### src/rtl/imm_decode_stage_if.sv
// imm_decode_stage_if: fetch-side and execute-side handshake for the
// immediate-decode stage, plus the pipeline-redirect flush.
// The master modport is the driver/consumer side; slave is the stage itself.
interface imm_decode_stage_if #(
    parameter int XLEN = 32
);
    logic            flush;
    logic            in_valid;
    logic            in_ready;
    logic [31:0]     ir;
    logic            out_valid;
    logic            out_ready;
    logic [XLEN-1:0] imm;
    logic [2:0]      imm_type;
    logic            illegal;

    modport master (
        output flush, in_valid, ir, out_ready,
        input  in_ready, out_valid, imm, imm_type, illegal
    );

    modport slave (
        input  flush, in_valid, ir, out_ready,
        output in_ready, out_valid, imm, imm_type, illegal
    );
endinterface

### src/rtl/imm_decode_stage.sv
// imm_decode_stage: registered RISC-V immediate decoder between fetch and
// execute. Each accepted instruction is classified by opcode, its immediate
// is extracted and sign/zero-extended to XLEN, and the result is queued in a
// DEPTH-entry FIFO read out on a valid/ready handshake.
// Optional feature: define IMM_ZICSR_EN to decode Zicsr immediates (CSR
// address and zimm) from SYSTEM instructions; otherwise SYSTEM decodes as
// NONE and immediate type 7 is never produced.
module imm_decode_stage #(
    parameter int XLEN  = 32,   // 32 or 64
    parameter int DEPTH = 2     // power of two, >= 2
) (
    input logic               clk,
    input logic               rst,
    imm_decode_stage_if.slave bus
);
    localparam int AW = $clog2(DEPTH);
    localparam int CW = AW + 1;
    localparam logic [CW-1:0] FULL = CW'(DEPTH);

    localparam logic [6:0] OPC_LUI      = 7'b0110111;
    localparam logic [6:0] OPC_AUIPC    = 7'b0010111;
    localparam logic [6:0] OPC_JAL      = 7'b1101111;
    localparam logic [6:0] OPC_JALR     = 7'b1100111;
    localparam logic [6:0] OPC_LOAD     = 7'b0000011;
    localparam logic [6:0] OPC_OP_IMM   = 7'b0010011;
    localparam logic [6:0] OPC_OP_IMM32 = 7'b0011011;
    localparam logic [6:0] OPC_STORE    = 7'b0100011;
    localparam logic [6:0] OPC_BRANCH   = 7'b1100011;
    localparam logic [6:0] OPC_OP       = 7'b0110011;
    localparam logic [6:0] OPC_OP32     = 7'b0111011;
    localparam logic [6:0] OPC_SYSTEM   = 7'b1110011;

    typedef enum logic [2:0] {
        IMM_NONE  = 3'd0,
        IMM_I     = 3'd1,
        IMM_S     = 3'd2,
        IMM_B     = 3'd3,
        IMM_U     = 3'd4,
        IMM_J     = 3'd5,
        IMM_SHAMT = 3'd6,
        IMM_ZIMM  = 3'd7
    } imm_type_e;

    typedef struct packed {
        logic [XLEN-1:0] imm;
        imm_type_e       kind;
        logic            ill;
    } entry_t;

    // Sign-extend a 32-bit pre-assembled immediate to XLEN.
    function automatic logic [XLEN-1:0] sext32(input logic [31:0] v);
        return XLEN'($signed(v));
    endfunction

    // Zero-extend a 32-bit pre-assembled immediate to XLEN.
    function automatic logic [XLEN-1:0] zext32(input logic [31:0] v);
        return XLEN'(v);
    endfunction

    logic [6:0] opcode;
    logic [2:0] funct3;
    logic       is_shift;

    assign opcode   = bus.ir[6:0];
    assign funct3   = bus.ir[14:12];
    assign is_shift = (funct3 == 3'b001) || (funct3 == 3'b101);

    entry_t dec;

    // Combinational decode of the incoming instruction word.
    always_comb begin
        // NOTE: every output gets a default first, so no path through the case leaves a latch.
        dec.imm  = '0;
        dec.kind = IMM_NONE;
        dec.ill  = 1'b0;
        case (opcode)
            OPC_LUI, OPC_AUIPC: begin
                dec.kind = IMM_U;
                dec.imm  = sext32({bus.ir[31:12], 12'b0});
            end
            OPC_JAL: begin
                dec.kind = IMM_J;
                dec.imm  = sext32({{11{bus.ir[31]}}, bus.ir[31], bus.ir[19:12],
                                   bus.ir[20], bus.ir[30:21], 1'b0});
            end
            OPC_JALR, OPC_LOAD: begin
                dec.kind = IMM_I;
                dec.imm  = sext32({{20{bus.ir[31]}}, bus.ir[31:20]});
            end
            OPC_OP_IMM: begin
                if (!is_shift) begin
                    dec.kind = IMM_I;
                    dec.imm  = sext32({{20{bus.ir[31]}}, bus.ir[31:20]});
                end else if (XLEN == 64) begin
                    dec.kind = IMM_SHAMT;
                    dec.imm  = zext32({26'b0, bus.ir[25:20]});
                end else if (bus.ir[25]) begin
                    // shamt >= 32 cannot exist on RV32
                    dec.ill = 1'b1;
                end else begin
                    dec.kind = IMM_SHAMT;
                    dec.imm  = zext32({27'b0, bus.ir[24:20]});
                end
            end
            OPC_OP_IMM32: begin
                if (XLEN != 64) begin
                    dec.ill = 1'b1;
                end else if (is_shift) begin
                    dec.kind = IMM_SHAMT;
                    dec.imm  = zext32({27'b0, bus.ir[24:20]});
                end else begin
                    dec.kind = IMM_I;
                    dec.imm  = sext32({{20{bus.ir[31]}}, bus.ir[31:20]});
                end
            end
            OPC_STORE: begin
                dec.kind = IMM_S;
                dec.imm  = sext32({{20{bus.ir[31]}}, bus.ir[31:25], bus.ir[11:7]});
            end
            OPC_BRANCH: begin
                dec.kind = IMM_B;
                dec.imm  = sext32({{19{bus.ir[31]}}, bus.ir[31], bus.ir[7],
                                   bus.ir[30:25], bus.ir[11:8], 1'b0});
            end
            OPC_OP: begin
                dec.kind = IMM_NONE;
            end
            OPC_OP32: begin
                dec.ill = (XLEN != 64);
            end
            OPC_SYSTEM: begin
`ifdef IMM_ZICSR_EN
                case (funct3)
                    3'b101, 3'b110, 3'b111: begin
                        dec.kind = IMM_ZIMM;
                        dec.imm  = zext32({27'b0, bus.ir[19:15]});
                    end
                    3'b001, 3'b010, 3'b011: begin
                        // CSR address travels in the I-immediate field
                        dec.kind = IMM_I;
                        dec.imm  = sext32({{20{bus.ir[31]}}, bus.ir[31:20]});
                    end
                    3'b000: begin
                        dec.kind = IMM_NONE;
                    end
                    default: begin
                        dec.ill = 1'b1;
                    end
                endcase
`else
                dec.kind = IMM_NONE;
`endif
            end
            default: begin
                dec.ill = 1'b1;
            end
        endcase
    end

    logic [AW-1:0] wr_ptr;
    logic [AW-1:0] rd_ptr;
    logic [CW-1:0] count;
    entry_t        mem [DEPTH];
    logic          push;
    logic          pop;

    // Ready depends only on the registered count, never on out_ready.
    assign bus.in_ready  = (count < FULL);
    assign bus.out_valid = (count != '0);
    assign push          = bus.in_valid && bus.in_ready;
    assign pop           = bus.out_valid && bus.out_ready;

    // Queue bookkeeping; flush and reset both empty the queue and beat any push/pop.
    always_ff @(posedge clk) begin
        // NOTE: sequential state uses non-blocking assignment so all registers see pre-edge values.
        if (rst || bus.flush) begin
            wr_ptr <= '0;
            rd_ptr <= '0;
            count  <= '0;
        end else begin
            if (push) wr_ptr <= wr_ptr + AW'(1);
            if (pop)  rd_ptr <= rd_ptr + AW'(1);
            case ({push, pop})
                2'b10:   count <= count + CW'(1);
                2'b01:   count <= count - CW'(1);
                default: count <= count;
            endcase
        end
    end

    // Entry storage; a write during flush/reset lands in a slot the pointers no longer reach.
    always_ff @(posedge clk) begin
        // NOTE: storage is not reset; count alone decides which entries are visible.
        if (push) mem[wr_ptr] <= dec;
    end

    assign bus.imm      = bus.out_valid ? mem[rd_ptr].imm       : '0;
    assign bus.imm_type = bus.out_valid ? 3'(mem[rd_ptr].kind)  : 3'd0;
    assign bus.illegal  = bus.out_valid ? mem[rd_ptr].ill       : 1'b0;

endmodule
### src/flat_wrapper.sv
// flat-port wrapper written by rule: the top's interface ports become plain ports
module imm_decode_stage_flat 
#(
    parameter int XLEN  = 32,              
    parameter int DEPTH = 2                          
)
  (clk, rst, bus_flush, bus_in_valid, bus_ir, bus_out_ready, bus_in_ready, bus_out_valid, bus_imm, bus_imm_type, bus_illegal);
  imm_decode_stage_if #(.XLEN(XLEN)) bus_i ();
  input logic clk;
  input logic rst;
  input wire logic [$bits(bus_i.flush)-1:0] bus_flush;
  input wire logic [$bits(bus_i.in_valid)-1:0] bus_in_valid;
  input wire logic [$bits(bus_i.ir)-1:0] bus_ir;
  input wire logic [$bits(bus_i.out_ready)-1:0] bus_out_ready;
  output wire logic [$bits(bus_i.in_ready)-1:0] bus_in_ready;
  output wire logic [$bits(bus_i.out_valid)-1:0] bus_out_valid;
  output wire logic [$bits(bus_i.imm)-1:0] bus_imm;
  output wire logic [$bits(bus_i.imm_type)-1:0] bus_imm_type;
  output wire logic [$bits(bus_i.illegal)-1:0] bus_illegal;
  assign bus_i.flush = bus_flush;
  assign bus_i.in_valid = bus_in_valid;
  assign bus_i.ir = bus_ir;
  assign bus_i.out_ready = bus_out_ready;
  assign bus_in_ready = bus_i.in_ready;
  assign bus_out_valid = bus_i.out_valid;
  assign bus_imm = bus_i.imm;
  assign bus_imm_type = bus_i.imm_type;
  assign bus_illegal = bus_i.illegal;
  imm_decode_stage #(.XLEN(XLEN), .DEPTH(DEPTH)) u_core (.clk(clk), .rst(rst), .bus(bus_i));
endmodule
### config.mk
export PLATFORM = ihp-sg13g2
export DESIGN_NAME = imm_decode_stage_flat
export DESIGN_NICKNAME = d
export VERILOG_FILES = /design/src/rtl/imm_decode_stage_if.sv /design/src/rtl/imm_decode_stage.sv /design/src/flat_wrapper.sv
export SDC_FILE = /design/constraint.sdc
export NUM_CORES = 1
export LEC_CHECK = 0
export ABC_AREA = 1
export BUFFER_PORTS_ARGS = -buffer_cell sg13g2_buf_4
export CAP_MARGIN = 10
export CORE_MARGIN = 22
export CORE_UTILIZATION = 62
export DETAILED_ROUTE_END_ITERATION = 12
export HOLD_SLACK_MARGIN = 0.06
export PLACE_DENSITY_LB_ADDON = 0.1
export SKIP_CTS_REPAIR_TIMING = 1
export SLEW_MARGIN = 10
export SYNTH_ARGS = -nofsm -noshare
export SYNTH_HDL_FRONTEND = slang
export SYNTH_SLANG_ARGS = --single-unit
### constraint.sdc
create_clock -name clk -period 1.4 [get_ports clk]
set_input_delay 0.07 -clock clk [delete_from_list [all_inputs] [get_ports clk]]
set_output_delay 0.07 -clock clk [all_outputs]
set_load 0.005 [all_outputs]
==> results.md, run 1 <==
- Slew HR: 0.9117
- Max Cap Viol: 0
- Synth cell types: 23
- Startpoint Class: input pin
- Critical path class: in2reg
- CTS tree: done
- # clock sinks: 77
- Placed cells: between 700 and 800
- Core ar.: approximately 0.012 mm2
- Power Total: 5050 uW
- Simple-Gate Fraction of Synth Area: 0.2750
- Final nets: 800
- Design Area, Final: just over 0.01 mm2
- FF+latch count, synth: 77
- Syn-to-layout area delta: 33.65%
- Initial Util: 0.6351
- Final Hold Viols: 0
- Sequential area share after synthesis: 0.4865
- Most used DFF post-synth: dfrbpq_1
- CP Max Fanout: 4
- Minimum clock period: 1.297 ns
- Post-synthesis mux area share: 0.007021
- DRC viols: 0
- Die H: 155.8 um
- First-pass GRT wire length: 24.58 mm
- FMAX: between 0.7 and 0.8 GHz
- Syn Std Cell Area: 0.007753 mm2
- Post-Synthesis Cells: 541
- Metal2 wire length: 9.200 mm
- Critical-path cell list: dlygate4sd3_1 > buf_4 > or2_1 > nand3_1 > nand2_1 > nand2_1 > dlygate4sd3_1 > nand2_1 > nand2_1
- Metal3 routed WL: 6.663 mm
- GRT Util Overall: 0.09026
- WL Metal4: between 1 and 1.5 mm
- Fillers: 447
- Worst Hold Depth: 5
- Hold Path Class: in2reg
- XOR/XNOR Fraction of Synth Area: 0.001872
- Period utilisation layout: 0.9262
- Number of global-route vias before repair: 3880
- Worst Path Required: 1.61 ns
- Pleak: 0.2045 uW
- Multi-input logic area: 0.003215 mm2
- Maximum buffer depth of the clock tree: 2
- Die Footprint: about 0.024 mm2
- CP delay by family, top: buffers and inverters
- Worst R2R Setup Slack: 0.16 ns
- Reg2reg end: u_core.count[1]
- IO buf count: 74
- Critical Path AT: 1.50 ns
- Num CTS Buffers: 17
- Number of tapcells: 0
- Max-slew violation count: 0
- Post-Syn Area per Cell: 14.33 um2
- Most frequent cell after synthesis: nand2_1
- Yosys top cell by area: dfrbpq_1
- Total grt overflow: 0
- Largest net degree at the start of global routing: 17
- Share of the synthesized area in the top cell type: 0.4865
- Compound-gate portion of the synthesized area: 0.1297
- Die width: 155.8 um
- Max-fanout violation count: 1
- Vias per cell: 5.352
- Final setup viols: 0
- WHS Endpoint: u_core.mem[1][4]
- Post-DP HPWL: 12.61 mm
- Register Area: about 0.0038 mm2
- Clock skew: 0.003566 ns
- Min-delay src: bus_ir[7]
- Violated checks: fanout limit
- Placed cell area: 0.009388 mm2
- Share of layout cells above drive strength 1: 0.2304
- Outcome: finished, violations left
- CP Buf/Inv Count: 3
- Most frequent CP cell: nand2_1
- Routability congestion estimate: 0.5167
- Synth top cells by count: 156 x nand2_1, 77 x dfrbpq_1, 61 x inv_1
- Final std cells w/o fill: 764
- I/O pin count: 75
- Ant diodes: 0
- Crit-path slowest cell: dlygate4sd3_1
- Synth warn: 1
- Clock slew at reported path FFs: 0.03 ns
- Least-Margin Pin Slew: 0.2213 ns
- FF-to-FF path depth: 4
- VDD IR-drop max: between 9 and 10 mV
- CP Launch Point: bus_ir[25]
- ANT nets after route: 0
- Drt total wl: 16.96 mm
- Pwr Density: between 400 and 500 mW/mm2
- Rows: 29
- Initial antenna violation count: 0
- H-Tree Depth: 4
- Largest family of logic cells by synthesized area: simple AND/OR/NAND/NOR gates
- Vias: 4089
- Crit end category: register
- Routed WL per cell: 22.19 um
- Clock Latency Late Sink: 0.33 ns
- CP Depth: 9
- Top post-synthesis cells by area: dfrbpq_1 49%, nand2_1 15%, nand2_2 8.1%
- Root Driver: buf_4
- DRT iter0 DRCs: 251
- Reg-to-Reg Start: u_core.count[1]
- Pre-Repair DR Iteration Count: 5
- CP max stage delay: 0.40 ns
[cells by family after synthesis]
group,count (synthesis)
AND/OR/NAND/NOR,256
AO/OA/AOI/OAI,109
buffers and inverters,94
flip-flops,77
multiplexers,3
XOR/XNOR,1
other,1
[layout make-up]
cell class                 instances  share of cell area
clock inverter                     3            0.001576
multi-input combinational        369              0.3103
tie                               77             0.05393
clock buffer                      17             0.03782
inverter                          66             0.03625
timing repair buffer             155              0.1959
sequential                        77              0.3642
[sequential cells by signal (all words and copies together) (netlist names), named ones only]
| name | count |
|---|---|
| u_core.rd_ptr | 1 |
| u_core.count | 2 |
| u_core.wr_ptr | 1 |
| u_core.mem | 72 |
[per-stage QoR]
step,setup TNS [ns],util,hold slack [ns],setup slack (ns)
finish,0,0.8488,0.07468,0.1033
global route,-0.01442,0.8488,0.07183,-0.01442
CTS,-0.3886,0.8025,-0.07573,-0.06412
detailed placement,0,0.7690,0.2750,0.2167
global placement,0,0.7690,0.2717,0.2518
floorplan,0,-,0.1884,0.4595
[metal layers]
metal,global-route usage,part of all wire,vias to the layer above
Metal1,-,-,2111
Metal3,0.1307,0.39,145
Metal4,0.0007648,0.062,5
Metal5,0,0.0025,-
Metal2,0.2436,0.54,1828
[power breakdown]
part	internal, uW	switching (uW)
clock network	867	566
logic	199	225
registers	3150	46.0
total	4210	837
[layout by cell type, fill, tap and decap left out, drive strengths merged]
cell / synthesis / final
buf: 28 / 140
a221oi: 3 / 3
dlygate4sd3: 0 / 32
nand2: 214 / 214
nor2b: 1 / 1
xnor2: 1 / 1
a21oi: 53 / 53
nand3: 4 / 4
tiehi: 1 / 77
inv: 66 / 69
nor3: 8 / 8
o21ai: 53 / 53
nor2: 27 / 27
dfrbpq: 77 / 77
or2: 2 / 2
mux2: 3 / 3
[worst max path at each step]
stage	endpoint	slack (ns)
2_1_floorplan	u_core.mem[0][24]	0.46
3_3_place_gp	u_core.mem[1][17]	0.25
3_5_place_dp	u_core.mem[0][17]	0.22
4_1_cts	bus_imm[0]	-0.06
5_1_grt	bus_imm[18]	-0.01
6_report	u_core.mem[0][7]	0.10
[worst register-to-register path, delay by kind of cell, from the launching register on]
family / cells / stage delay, ns
buffers and inverters: 2 / 0.77
DFF: 1 / 0.21
AOI/OAI and AO/OA: 1 / 0.04
and+or+nand+nor: 1 / 0.10
Power figures use the tool's default switching activity.
==> run 2, diff against run 1 <==
Settings changed: CORE_MARGIN 22 to 20.
==> run 2 against run 1 <==
Against the previous run: the flow still finishes with violations (fanout limit); clock-buffer cell count unchanged; wire length decreased by 1.5%; combinational power decreased by 1%; global-route usage increased by 0.70 points; core utilization increased by 2.0 points; non-clock buffer count decreased by 6; sequential share of layout area increased by 0.40 points; fmax about the same; first-iteration DRC count increased by 34%; sequential power about the same; largest cell class unchanged.
==> results.md, run 2 (synthesized netlist as in run 1, its figures left out) <==
- Post-DP HPWL: 13.02 mm
- Critical Path AT: 1.23 ns
- Crit end category: primary output
- Largest net degree at the start of global routing: 17
- Clock Latency Late Sink: roughly 0.33 ns
- Max Cap Viol: 0
- Number of global-route vias before repair: 3997
- Reg-to-Reg Start: u_core.count[1]
- # clock sinks: 77
- RSZ-0062 raised after global routing: no
- CP Max Fanout: 8
- Ant diodes: 0
- Syn-to-layout area delta: 32.16%
- GRT Util Overall: 0.09722
- Max-slew violation count: 0
- Pwr Density: 491.9 mW/mm2
- Top Registers: u_core.mem (72), u_core.count (2)
- Pre-Repair DR Iteration Count: 4
- FF-to-FF path depth: 4
- Maximum buffer depth of the clock tree: 2
- First-pass GRT wire length: 25.77 mm
- Share of layout cells above drive strength 1: 0.2335
- Commonest non-fill, non-tap cell in the layout: nand2_1
- Power Total: 5040 uW
- Core ar.: 0.01179 mm2
- Max-fanout violation count: 1
- Final Hold Viols: 0
- H-Tree Depth: 4
- Final setup viols: 0
- VDD IR-drop max: 6.699 mV
- Worst R2R Setup Slack: 0.13 ns
- Critical path class: reg2out
- Num CTS Buffers: 17
- FMAX: roughly 0.77 GHz
- Clock slew at reported path FFs: 0.03 ns
- Startpoint Class: register
- CP Launch Point: u_core.count[1]
- Worst Path Required: around 1.3 ns
- DRT iter0 DRCs: ~340
- Rows: 28
- Vias: 4067
- Least-Margin Pin Slew: ~0.22 ns
- Routability congestion estimate: roughly 0.52
- CTS tree: done
- Max reg flops: 72
- Outcome: finished, violations left
- Die width: 151.8 um
- Clock skew: ~0.0044 ns
- Routed WL per cell: approximately 22 um
- Die Footprint: 0.02305 mm2
- Final nets: 794
- Initial Util: 0.6578
- ANT nets after route: 0
- Die H: 151.8 um
- Drt total wl: roughly 17 mm
- Period utilisation layout: 0.9266
- Minimum clock period: 1.297 ns
- Reg with most FFs: u_core.mem
- DRC viols: 0
- Most frequent cells in the layout: 156 x nand2_1, 77 x dfrbpq_1, 77 x tiehi
- Fillers: 430
- Initial antenna violation count: 0
- Number of tapcells: 0
- Root Driver: buf_4
- Sum of negative setup slack: 0 ns
- Slew HR: 0.9110
- Min-delay src: bus_ir[12]
- Reg2reg end: u_core.count[1]
- Pleak: 0.1810 uW
- Violated checks: fanout limit
- Hold Path Class: in2reg
- IO buf count: 74
- Setup crit end: bus_imm[20]
- I/O pin count: 75
- Total grt overflow: 0
- Vias per cell: 5.365
## run 2: cell count changes in the layout (fill, tap and decap cells not counted), moves of 4 or more
cell | before | now
buf_2 | 5 | 13
buf_1 | 37 | 32
buf_4 | 80 | 76
dlygate4sd3_1 | 32 | 28
## run 2: power breakdown
| group | switching (uW) | internal, uW |
|---|---|---|
| sequential | 45.1 | 3150 |
| combinational | 227 | 191 |
| clock | 564 | 866 |
| total | 836 | 4200 |
## run 2: through the flow
stage / hold slack [ns] / instances / area (um2) / util / setup slack [ns]
after floorplan: 0.1884 / 617 / 8305 / - / 0.4595
after global placement: 0.2675 / 710 / 9360 / 0.7942 / 0.2477
after detailed placement: 0.2718 / 710 / 9360 / 0.7942 / 0.2162
after CTS: -0.07776 / 730 / 9769 / 0.8288 / -0.09648
after global routing: 0.06097 / 758 / 10250 / 0.8693 / 0.002372
final: 0.04401 / 758 / 10250 / 0.8693 / 0.1028
## run 2: how the worst min path moves through the flow
stage                         to  depth (start not counted)
6_report       u_core.mem[1][16]                          5
5_1_grt        u_core.mem[1][16]                          5
4_1_cts        u_core.mem[1][10]                          3
3_5_place_dp   u_core.mem[0][12]                          3
3_3_place_gp   u_core.mem[1][10]                          3
2_1_floorplan  u_core.mem[1][10]                          2
## run 2: area by class of cell
class / count / area (um2) / share of cell area
clock buffers: 17 / 391.9 / 0.03825
clock inverters: 3 / 16.33 / 0.001594
inverters: 66 / 381.0 / 0.03719
multi-input cells: 369 / 3206 / 0.3129
flip-flops and latches: 77 / 3772 / 0.3682
tie cells: 77 / 558.8 / 0.05454
repair buffers: 149 / 1920 / 0.1874
## run 2: per-layer routing
| metal | track usage | wire length, um |
|---|---|---|
| Metal2 | 0.2715 | 9502 |
| Metal3 | 0.1344 | 6365 |
| Metal4 | 0 | 828 |
| Metal5 | 0 | 0 |
## run 2: worst max-delay path, stage by stage (launching register included)
cell and delay [ns]:
dfrbpq_1 0.23, nor2_1 0.12, inv_4 0.08, buf_1 0.16, o21ai_1 0.08, a21oi_1 0.11, buf_4 0.12
